--- config.mk ---
export PLATFORM = asap7
export DESIGN_NAME = mem_port_arbiter
export DESIGN_NICKNAME = d
export VERILOG_FILES = /design/src/rtl/mem_port_arbiter_pkg.sv /design/src/rtl/mem_port_arbiter_arb_grant.sv /design/src/rtl/mem_port_arbiter.sv
export SDC_FILE = /design/constraint.sdc
export NUM_CORES = 1
export LEC_CHECK = 0
export BUFFER_PORTS_ARGS = -buffer_cell BUFx2_ASAP7_75t_R
export CAP_MARGIN = 20
export CORE_ASPECT_RATIO = 0.9
export CORE_MARGIN = 1.2
export CORE_UTILIZATION = 30
export CORNER = WC
export CTS_CLUSTER_DIAMETER = 15
export CTS_CLUSTER_SIZE = 16
export DETAILED_ROUTE_END_ITERATION = 16
export SYNTH_ARGS = -nofsm -noshare
export SYNTH_HDL_FRONTEND = slang
export SYNTH_SLANG_ARGS = --single-unit
--- constraint.sdc ---
# times in ps, capacitances in fF
create_clock -name clk -period 360 [get_ports clk]
set_input_delay 18 -clock clk [delete_from_list [all_inputs] [get_ports clk]]
set_output_delay 18 -clock clk [all_outputs]
set_load 2 [all_outputs]
--- src/rtl/mem_port_arbiter_pkg.sv ---
// ============================================================================
// mem_port_arbiter_pkg : shared constants, FSM states and owner encodings
// Rev 1.0
// ============================================================================
`default_nettype none

package mem_port_arbiter_pkg;

  localparam logic RST_ENABLE   = 1'b1;
  localparam logic CHIP_ENABLE  = 1'b1;
  localparam logic CHIP_DISABLE = 1'b0;
  localparam int   ADDR_BUS     = 32;
  localparam int   DATA_BUS     = 32;
  localparam logic [DATA_BUS-1:0] ZERO_WORD = '0;

  typedef enum logic [1:0] {
    ARB_IDLE   = 2'd0,
    ARB_ACCESS = 2'd1,
    ARB_WAIT   = 2'd2,
    ARB_RESP   = 2'd3
  } arb_state_e;

  typedef enum logic {
    OWN_IF  = 1'b0,
    OWN_MEM = 1'b1
  } arb_owner_e;

endpackage

`default_nettype wire

--- src/rtl/mem_port_arbiter_arb_grant.sv ---
// ============================================================================
// arb_grant : combinational winner select between IF and MEM requesters.
// ARB_FAIR_EN adds the fairness-flag input that hands contention to IF.  Rev 1.0
// ============================================================================
`default_nettype none

module arb_grant
  import mem_port_arbiter_pkg::*;
(
  input  logic if_req,
  input  logic mem_req,
`ifdef ARB_FAIR_EN
  input  logic fair_flag,
`endif
  output logic grant_vld,
  output logic grant_own
);

  always_comb begin
    grant_vld = if_req | mem_req;
`ifdef ARB_FAIR_EN
    // MEM wins unless it won the previous contended round.
    grant_own = (mem_req && !(if_req && fair_flag)) ? OWN_MEM : OWN_IF;
`else
    grant_own = mem_req ? OWN_MEM : OWN_IF;
`endif
  end

endmodule

`default_nettype wire

--- src/rtl/mem_port_arbiter.sv ---
// ============================================================================
// mem_port_arbiter : shares one fixed-latency sync RAM between IF and MEM.
// Optional macro ARB_FAIR_EN alternates grants under contention.  Rev 1.0
// ============================================================================
`default_nettype none

module mem_port_arbiter
  import mem_port_arbiter_pkg::*;
#(
  parameter int LATENCY = 1,
  parameter int ADDR_W  = ADDR_BUS,
  parameter int DATA_W  = DATA_BUS
) (
  input  logic              clk,
  input  logic              rst,
  input  logic              if_req,
  input  logic [ADDR_W-1:0] if_addr,
  output logic [DATA_W-1:0] if_rdata,
  output logic              if_ready,
  input  logic              mem_req,
  input  logic              mem_we,
  input  logic [3:0]        mem_sel,
  input  logic [ADDR_W-1:0] mem_addr,
  input  logic [DATA_W-1:0] mem_wdata,
  output logic [DATA_W-1:0] mem_rdata,
  output logic              mem_ready,
  output logic              ram_en,
  output logic              ram_we,
  output logic [3:0]        ram_sel,
  output logic [ADDR_W-1:0] ram_addr,
  output logic [DATA_W-1:0] ram_wdata,
  input  logic [DATA_W-1:0] ram_rdata,
  output logic              stall_req
);

  localparam int              CNT_W    = (LATENCY > 1) ? $clog2(LATENCY) : 1;
  localparam logic [CNT_W-1:0] CNT_LOAD = CNT_W'(LATENCY - 1);

  arb_state_e        state_q, state_d;
  arb_owner_e        owner_q, owner_d;
  logic [CNT_W-1:0]  cnt_q, cnt_d;
  logic              ram_en_q, ram_en_d, ram_we_q, ram_we_d;
  logic [3:0]        ram_sel_q, ram_sel_d;
  logic [ADDR_W-1:0] ram_addr_q, ram_addr_d;
  logic [DATA_W-1:0] ram_wdata_q, ram_wdata_d;
  logic [DATA_W-1:0] if_rdata_q, if_rdata_d, mem_rdata_q, mem_rdata_d;
  logic              if_ready_q, if_ready_d, mem_ready_q, mem_ready_d;
  logic              grant_vld, grant_own;
`ifdef ARB_FAIR_EN
  logic              fair_q, fair_d;
`endif

  arb_grant u_arb_grant (
    .if_req    (if_req),
    .mem_req   (mem_req),
`ifdef ARB_FAIR_EN
    .fair_flag (fair_q),
`endif
    .grant_vld (grant_vld),
    .grant_own (grant_own)
  );

  always_comb begin
    state_d     = state_q;
    owner_d     = owner_q;
    cnt_d       = cnt_q;
    ram_en_d    = CHIP_DISABLE;
    ram_we_d    = 1'b0;
    ram_sel_d   = ram_sel_q;
    ram_addr_d  = ram_addr_q;
    ram_wdata_d = ram_wdata_q;
    if_rdata_d  = if_rdata_q;
    mem_rdata_d = mem_rdata_q;
    if_ready_d  = 1'b0;
    mem_ready_d = 1'b0;
`ifdef ARB_FAIR_EN
    fair_d      = fair_q;
`endif
    case (state_q)
      ARB_IDLE: begin
        if (grant_vld) begin
          state_d  = ARB_ACCESS;
          owner_d  = arb_owner_e'(grant_own);
          ram_en_d = CHIP_ENABLE;
          if (grant_own == OWN_MEM) begin
            ram_we_d    = mem_we;
            ram_sel_d   = mem_sel;
            ram_addr_d  = mem_addr;
            ram_wdata_d = mem_wdata;
          end else begin
            ram_sel_d   = 4'hF;
            ram_addr_d  = if_addr;
          end
`ifdef ARB_FAIR_EN
          if (grant_own == OWN_MEM && if_req) fair_d = 1'b1;
          else if (grant_own == OWN_IF && mem_req) fair_d = 1'b0;
`endif
        end
      end
      ARB_ACCESS: begin
        state_d = ARB_WAIT;
        cnt_d   = CNT_LOAD;
      end
      ARB_WAIT: begin
        // Last WAIT cycle: RAM output is valid now, capture into the owner.
        if (cnt_q == '0) begin
          state_d = ARB_RESP;
          if (owner_q == OWN_MEM) begin
            mem_rdata_d = ram_rdata;
            mem_ready_d = 1'b1;
          end else begin
            if_rdata_d  = ram_rdata;
            if_ready_d  = 1'b1;
          end
        end else begin
          cnt_d = cnt_q - CNT_W'(1);
        end
      end
      ARB_RESP: state_d = ARB_IDLE;
      default:  state_d = ARB_IDLE;
    endcase
  end

  always_ff @(posedge clk) begin
    if (rst == RST_ENABLE) begin
      state_q     <= ARB_IDLE;
      owner_q     <= OWN_IF;
      cnt_q       <= '0;
      ram_en_q    <= CHIP_DISABLE;
      ram_we_q    <= 1'b0;
      ram_sel_q   <= 4'h0;
      ram_addr_q  <= '0;
      ram_wdata_q <= DATA_W'(ZERO_WORD);
      if_rdata_q  <= DATA_W'(ZERO_WORD);
      mem_rdata_q <= DATA_W'(ZERO_WORD);
      if_ready_q  <= 1'b0;
      mem_ready_q <= 1'b0;
`ifdef ARB_FAIR_EN
      fair_q      <= 1'b0;
`endif
    end else begin
      state_q     <= state_d;
      owner_q     <= owner_d;
      cnt_q       <= cnt_d;
      ram_en_q    <= ram_en_d;
      ram_we_q    <= ram_we_d;
      ram_sel_q   <= ram_sel_d;
      ram_addr_q  <= ram_addr_d;
      ram_wdata_q <= ram_wdata_d;
      if_rdata_q  <= if_rdata_d;
      mem_rdata_q <= mem_rdata_d;
      if_ready_q  <= if_ready_d;
      mem_ready_q <= mem_ready_d;
`ifdef ARB_FAIR_EN
      fair_q      <= fair_d;
`endif
    end
  end

  assign ram_en    = ram_en_q;
  assign ram_we    = ram_we_q;
  assign ram_sel   = ram_sel_q;
  assign ram_addr  = ram_addr_q;
  assign ram_wdata = ram_wdata_q;
  assign if_rdata  = if_rdata_q;
  assign if_ready  = if_ready_q;
  assign mem_rdata = mem_rdata_q;
  assign mem_ready = mem_ready_q;
  assign stall_req = (if_req & ~if_ready_q) | (mem_req & ~mem_ready_q);

endmodule

`default_nettype wire

==> results of run 1 <==
metrics by stage:
| stage | hold WS, ps | instances | cell area (um2) | utilization [%] | setup TNS, ps |
|---|---|---|---|---|---|
| detailed placement | 49.0 | 1047 | 110 | 34.9 | 0 |
| finish | 8.43 | 1362 | 136 | 43.2 | 0 |
| global placement | 48.2 | 1047 | 110 | 34.9 | 0 |
| floorplan | 21.9 | 784 | 96.2 | - | -25.5 |
| global route | 0.356 | 1362 | 136 | 43.2 | -5.99 |
| CTS | -48.3 | 1297 | 131 | 41.7 | 0 |
cells in the final DEF (no fill, tap or decap), types with 3 or more instances in the layout:
cell type / synthesis / layout
DFFHQNx1: 139 / 137
AND2x2: 4 / 4
AND3x1: 4 / 4
BUFx6f: 5 / 7
INVx1: 170 / 169
INVx5: 0 / 4
BUFx10: 0 / 18
AOI211x1: 33 / 33
OA21x2: 9 / 9
BUFx2: 106 / 562
NAND2x1: 32 / 32
INVx3: 0 / 7
OR2x2: 32 / 32
BUFx5: 0 / 3
OR4x1: 64 / 64
BUFx3: 49 / 10
OA211x2: 129 / 129
routing by layer:
metal	up-vias	global-route usage, %	share of wire, %
M4	154	3.69	12
M1	3381	-	-
M2	4370	16.8	38
M6	0	0	0
M7	-	0	0
M5	2	2.76	4.9
M3	609	13.5	45
critical path: stages (launching register included):
cell and delay (ps):
DFFHQNx3 116, BUFx2 88, OR4x1 75, OA211x2 56
report_power, final:
| part | switching, W | leakage, nW | total [W] | internal (W) |
|---|---|---|---|---|
| clock | 0.000155 | 105 | 0.000364 | 0.000209 |
| sequential | 0.0000137 | 378 | 0.000429 | 0.000414 |
| combinational | 0.000128 | 1240 | 0.000267 | 0.000137 |
logic make-up after synthesis:
family | Yosys count | share of synthesized area, %
buffers and inverters | 332 | 21.1
and+or+nand+nor | 140 | 13.8
AOI/OAI and AO/OA | 172 | 22.8
DFF | 139 | 42.2
xor gates and xnor gates | 1 | 0.167
flip-flops by register name, indices dropped and copies added (netlist names):
| register | flops |
|---|---|
| if_ready | 1 |
| ram_we | 1 |
| mem_rdata | 32 |
| if_rdata | 32 |
| owner_q | 1 |
| ram_addr | 32 |
| ram_en | 1 |
| state_q | 2 |
| ram_sel | 4 |
| ram_wdata | 32 |
| mem_ready | 1 |
timing repair:
action	CTS	global route
setup buffers	0	1
pin swaps	0	2
resized for setup	2	0
hold buffers	218	64
hold endpoints to repair	136	33
endpoints found under the setup margin	22	20
cell type report:
| class | count | area (um2) |
|---|---|---|
| inverter | 172 | 7.58 |
| clock inverter | 11 | 1.17 |
| sequential | 139 | 40.6 |
| multi-input combinational | 313 | 35.4 |
| fill | 1476 | 179 |
| tap | 124 | 3.62 |
| timing repair buffer | 582 | 43.2 |
| clock buffer | 21 | 4.33 |
how the worst max path moves through the flow:
stage                                 end  slack [ps]  depth (start not counted)
2_1_floorplan  mem_rdata[23]$_SDFFE_PP0P_          -2                          6
3_3_place_gp     if_rdata[5]$_SDFFE_PP0P_           5                          3
3_5_place_dp    ram_addr[31]$_SDFFE_PP0P_           5                          4
4_1_cts         ram_addr[13]$_SDFFE_PP0P_           7                          4
5_1_grt         ram_addr[22]$_SDFFE_PP0P_          -2                          4
6_report       mem_rdata[18]$_SDFFE_PP0P_           5                          3
==> impl_metrics.ini, run 1 <==
[outcome]
status = complete, no violations

[cells_and_area]
area_growth_pct = 41.4
antenna_cells = 0
final_nets = 1362
drive_gt1_share_pct = 64.2

[drt]
wl_m2_um = 1030
wire_per_inst_um = 1.99
drt_wl_total_um = 2710
drtAntennaViolNets = 0
route.m4.wl_um = 331
drc = 0
first_pass_iters = 4
drt_iter0_drc = 146
wl_m3_um = 1210
routed_via_density = 6.25
vias = 8516

[min_path]
min_to = ram_addr[26]$_SDFFE_PP0P_
hold_start = if_addr[26]
min_path_cells = 6
hold_path_class = input port to flop

[setup_path]
r2r_setup_slack_ps = 5
r2r-start = state_q[1]$_SDFFE_PP0P_
crit_path_start_kind = flop
crit_start = state_q[1]$_SDFFE_PP0P_
reg2reg_depth = 3
cp_max_fo = 30
critical_path_class = flop to flop
required_ps = 473
endpoint_kind = flop
crit_arrival_ps = 468
r2r-end = mem_rdata[18]$_SDFFE_PP0P_

[floorplanning]
fp.dieH_um = 19.4
floorplan.initialDensity_pct = 30.6
io_pins = 274
rows = 62
fp.dieArea_um2 = 412
fp.coreArea_um2 = 315
die_w_um = 21.3

[power]
ir_drop_uv = 2670
p_leak_nw = 1720
p_per_area_nw_per_um2 = 7790
total_power_w = 0.00106

[synthesis]
synth_top_area_share_pct = 42.2
synth_common_cells = 170 x INVx1, 139 x DFFHQNx1, 129 x OA211x2
yosysSeqAreaShare_pct = 42.2
synth_cell_type_count = 19
syn_area_um2 = 96.1
synth_area_leader_cell = DFFHQNx1
synth_top_cells_by_area = DFFHQNx1 42%, OA211x2 16%, BUFx2 8.0%
syn_nets = 921
syn_inst = 784
ys_warn_count = 1
synth_most_common_cell = INVx1
synth_seq_cells = 139
synth_ff_type = DFFHQNx1
async_flop_share_pct = 0
avgSynthCellArea_um2 = 0.123

[clock_network]
ctsLongestPathBuffers = 2
h-tree-depth = 4
clock_tree.root_cell = BUFx4
clk_latency_ps = 123
cts_made_buffers = 17
cts_tree = built
cts_sinks = 139
path_clk_slew_ps = 24

[job]
max_cap_viol_count = 0

[timing]
setup_slack_ps = 5.24
fin_crit_sh_pct = 98.5
fmax_mhz = 2820
maxSlewHeadroom_pct = 36.0
setup_viol = 0
rsz0062_at_grt = yes
worst_pin_slew_ps = 205
clock_skew_ps = 7.85
min_period_ps = 355
hold_violations = 0
slew_violations = 0

[grt]
grt_pass1_vias = 7766
track_usage_pct = 7.46
overflow = 0
grt_start_max_net_pins = 66
grt_pass1_wl_um = 3980

[place]
gp_congestion = 0.544
portBuffers = 273
place_hpwl_um = 1760
place_ws_ps = 4.98
(Power assumes the default switching activity.)
==> run 2, diff against run 1 <==
--- a/config.mk
+++ b/config.mk
@@ -14,6 +14,7 @@
 export CTS_CLUSTER_DIAMETER = 15
 export CTS_CLUSTER_SIZE = 16
 export DETAILED_ROUTE_END_ITERATION = 16
+export PLACE_DENSITY_LB_ADDON = 0.05
 export SYNTH_ARGS = -nofsm -noshare
 export SYNTH_HDL_FRONTEND = slang
 export SYNTH_SLANG_ARGS = --single-unit
==> impl_metrics.ini, run 2 (synthesized netlist as in run 1, its figures left out) <==
[outcome]
status = complete, no violations

[job]
max_cap_viol_count = 0

[place]
place_hpwl_um = 1870
place_ws_ps = 17.3
gp_congestion = 0.532
portBuffers = 273

[clock_network]
h-tree-depth = 4
cts_made_buffers = 17
clk_latency_ps = 124
clock_tree.root_cell = BUFx4
cts_sinks = 139
cts_tree = built
ctsLongestPathBuffers = 2
path_clk_slew_ps = 24

[timing]
hold_violations = 0
tns_ps = 0
min_period_ps = 356
clock_skew_ps = 8.17
rsz0062_at_grt = yes
slew_violations = 0
fmax_mhz = 2810
fin_crit_sh_pct = 98.9
worst_pin_slew_ps = 199
whs_ps = 6.99
maxSlewHeadroom_pct = 37.8
setup_viol = 0
setup_slack_ps = 4.02

[setup_path]
cp_slowest_cell = DFFHQNx3
required_ps = 474
cp_slowest_stage_delay_ps = 115
path_cells = BUFx8, OR4x1, OA211x2
crit_arrival_ps = 470
endpoint_kind = flop
crit_path_start_kind = flop
critical_path_class = flop to flop
cp_max_fo = 65

[grt]
grt_pass1_wl_um = 4100
busiest_layer = M2
grt_start_max_net_pins = 66
grt_use_m2_pct = 17.4
track_usage_pct = 7.68
grt_pass1_vias = 7952
grt_use_m4_pct = 3.29
globalRoutem3Util_pct = 14.1
overflow = 0

[drt]
drt_iter0_drc = 124
drtAntennaViolNets = 0
routed_via_density = 6.17
vias = 8398
drc = 0
wire_per_inst_um = 1.99
first_pass_iters = 6
drt_wl_total_um = 2710

[power]
p_per_area_nw_per_um2 = 7970
p_leak_nw = 1750
ir_drop_uv = 3020

[cells_and_area]
fill_cells = 1641
area_growth_pct = 42.4
final_common_cell = BUFx2
drive_gt1_share_pct = 64.2
antenna_cells = 0
final_nets = 1362
final_cell_mix = 562 x BUFx2, 169 x INVx1, 137 x DFFHQNx1
postLayoutCoreUtil_pct = 43.5

[floorplanning]
fp.dieH_um = 19.4
floorplan.initialDensity_pct = 30.6
rows = 62
fp.coreArea_um2 = 315
io_pins = 274
fp.dieArea_um2 = 412
die_w_um = 21.3

[min_path]
hold_path_class = input port to flop
[run 2: cell count changes in the layout (fill, tap and decap cells not counted), sizes merged]
cell,previous run,this run
BUF,603,606
INV,182,179
[run 2: worst paths after layout]
path	endpoint	startpoint	cells after the start	slack, ps
worst max-delay path	if_rdata[7]$_SDFFE_PP0P_	state_q[1]$_SDFFE_PP0P_	3	4
worst min-delay path	ram_addr[21]$_SDFFE_PP0P_	if_addr[21]	6	7
worst max register to register	if_rdata[7]$_SDFFE_PP0P_	state_q[1]$_SDFFE_PP0P_	3	4
worst min register to register	ram_addr[18]$_SDFFE_PP0P_	ram_addr[18]$_SDFFE_PP0P_	1	85
[run 2: where the power goes]
group	switching, W	total (W)	leakage, nW	internal (W)
logic	0.000128	0.000269	1250	0.000139
clock network	0.000155	0.000394	118	0.000239
registers	0.0000132	0.000428	378	0.000414
[run 2: timing repair]
action,CTS,global route
endpoints found under the hold margin,138,34
hold buffers,217,66
endpoints found under the setup margin,0,54
setup buffers,0,0
gates resized for setup,0,3
[run 2: layer usage]
| layer | up-vias | routed length, um | part of all wire (%) |
|---|---|---|---|
| M1 | 3381 | - | - |
| M2 | 4323 | 1080 | 40 |
| M3 | 522 | 1230 | 45 |
| M4 | 170 | 257 | 9.5 |
| M5 | 2 | 148 | 5.5 |
| M6 | 0 | 0 | 0 |
| M7 | - | 0 | 0 |
[run 2: layout make-up]
cell class | instances | area, um2 | area share [%]
clock inverters | 8 | 1.01 | 0.735
flip-flops and latches | 139 | 40.6 | 29.6
repair buffers | 582 | 43.7 | 31.9
multi-input cells | 313 | 35.4 | 25.9
clock buffers | 24 | 5.00 | 3.65
inverters | 172 | 7.58 | 5.54
well taps | 124 | 3.62 | 2.64
[run 2: through the flow]
step	total power (W)	std cells	cell area, um2
floorplan	0.000613	784	96.2
global placement	0.000668	1047	110
detailed placement	0.000668	1047	110
CTS	0.00109	1296	132
global route	0.00113	1362	137
finish	0.00109	1362	137
[run 2: critical path: cells and delay by family, from the launching register on]
family          cells  cell delay [ps]
flops               1              115
simple gates        1               75
buf+inv             1               67
compound gates      1               55
==> run 3, diff against run 2 <==
--- a/config.mk
+++ b/config.mk
@@ -9,7 +9,7 @@
 export CAP_MARGIN = 20
 export CORE_ASPECT_RATIO = 0.9
 export CORE_MARGIN = 1.2
-export CORE_UTILIZATION = 30
+export CORE_UTILIZATION = 45
 export CORNER = WC
 export CTS_CLUSTER_DIAMETER = 15
 export CTS_CLUSTER_SIZE = 16
==> impl_metrics.ini, run 3 (synthesized netlist as in run 1, its figures left out) <==
[timing]
fmax_mhz = 2730
hold_violations = 0
slew_violations = 0
worst_pin_slew_ps = 199
setup_slack_ps = -5.65
fin_crit_sh_pct = 102
min_period_ps = 366
setup_viol = 9
rsz0062_at_grt = yes
clock_skew_ps = 6.90
maxSlewHeadroom_pct = 37.8
whs_ps = 3.71

[setup_path]
crit_path_start_kind = flop
crit_arrival_ps = 454
endpoint_kind = flop
path_cells = OA211x2, OA211x2, AOI211x1
cp_slowest_cell = DFFHQNx3
critical_path_class = flop to flop
reg2reg_depth = 3
required_ps = 449
r2r_setup_slack_ps = -6
cp_slowest_stage_delay_ps = 124
cp_max_fo = 17
cp_common_cell = OA211x2
r2r-end = ram_addr[27]$_SDFFE_PP0P_
r2r-start = state_q[1]$_SDFFE_PP0P_

[clock_network]
ctsLongestPathBuffers = 2
cts_made_buffers = 17
clock_tree.root_cell = BUFx4
cts_sinks = 139
path_clk_slew_ps = 23
clk_latency_ps = 121
cts_tree = built
h-tree-depth = 4

[min_path]
min_to = ram_en$_SDFF_PP0_
min_path_cells = 3
hold_start = rst
hold_path_class = input port to flop

[floorplanning]
fp.coreArea_um2 = 207
fp.dieH_um = 16.3
rows = 50
floorplan.initialDensity_pct = 46.4
die_w_um = 17.8
fp.dieArea_um2 = 290
io_pins = 274

[power]
p_per_area_nw_per_um2 = 7790
ir_drop_uv = 3580
total_power_w = 0.00106
p_leak_nw = 1740

[cells_and_area]
final_cell_mix = 553 x BUFx2, 169 x INVx1, 137 x DFFHQNx1
drive_gt1_share_pct = 64.2
final_cell_area_um2 = 136
area_growth_pct = 41.4
final_common_cell = BUFx2
antenna_cells = 0
postLayoutCoreUtil_pct = 65.6
final_nets = 1358

[drt]
vias = 8519
drt_wl_total_um = 2690
drc = 0
drtAntennaViolNets = 0
routed_via_density = 6.39
wire_per_inst_um = 2.01
drt_iter0_drc = 197
first_pass_iters = 4

[job]
max_cap_viol_count = 0

[grt]
grt_pass1_vias = 7887
overflow = 0
grt_pass1_wl_um = 3990
track_usage_pct = 10.6
grt_start_max_net_pins = 49

[place]
gp_congestion = 0.549
place_area_um2 = 109
portBuffers = 273
place_hpwl_um = 1710

[outcome]
status = finished, violations left
violations = setup timing
## run 3: cell types whose count changed in the layout (fill, tap and decap cells not counted), moves of 2 or more
cell    delta
BUFx5      -2
INVx3      +2
BUFx2      -9
BUFx3      +4
AND3x4     +2
AND3x1     -2
BUFx6f     -2
## run 3: report_power, final
group          internal (W)  total [W]  switching [W]
Combinational      0.000139   0.000270       0.000129
Clock              0.000207   0.000360       0.000152
Sequential         0.000414   0.000429      0.0000144
Total              0.000761    0.00106       0.000296
## run 3: worst max-delay path: cells and delay by family, from the launching register on
family,cells,cell delay [ps]
AOI/OAI and AO/OA,3,205
DFF,1,124
## run 3: metrics by stage
step / worst slack (ps) / instances / setup TNS, ps
after detailed placement: -13.5 / 1021 / -306
after floorplan: -2.18 / 784 / -25.5
after global routing: -10.1 / 1333 / -114
final: -5.65 / 1333 / -23.2
after CTS: -0.145 / 1267 / -0.145
after global placement: -9.70 / 1021 / -287
## run 3: area by class of cell
cell class              instances  area, um2
repair buffers                577       43.4
flip-flops and latches        139       40.6
clock inverters                10       1.36
well taps                     100       2.92
multi-input cells             314       35.8
clock buffers                  21       4.29
fillers                      1028       71.1
inverters                     172       7.58
## run 3: worst max path at each step
stage | slack (ps) | startpoint | depth (start not counted) | endpoint
2_1_floorplan | -2 | state_q[0]$_SDFFE_PP0P_ | 6 | mem_rdata[23]$_SDFFE_PP0P_
3_3_place_gp | -10 | state_q[1]$_SDFFE_PP0P_ | 3 | ram_addr[13]$_SDFFE_PP0P_
3_5_place_dp | -13 | state_q[1]$_SDFFE_PP0P_ | 3 | ram_addr[3]$_SDFFE_PP0P_
4_1_cts | -0.1 | state_q[1]$_SDFFE_PP0P_ | 5 | if_rdata[4]$_SDFFE_PP0P_
5_1_grt | -10 | state_q[1]$_SDFFE_PP0P_ | 3 | ram_addr[24]$_SDFFE_PP0P_
6_report | -6 | state_q[1]$_SDFFE_PP0P_ | 3 | ram_addr[27]$_SDFFE_PP0P_
## run 3: what timing repair did
item,4_1_cts,5_1_grt
gates resized for setup,9,6
pin swaps,1,1
endpoints found under the hold margin,134,33
setup buffers,0,3
hold buffers,213,61
setup endpoints to repair,62,85
gates cloned,2,2
## run 3: metal layers
layer / routed length (um) / part of all wire [%] / track usage [%]
M7: 0 / 0 / 0
M6: 0 / 0 / 0
M5: 149 / 5.5 / 3.64
M4: 323 / 12 / 5.16
M3: 1210 / 45 / 19.6
M2: 1000 / 37 / 23.8
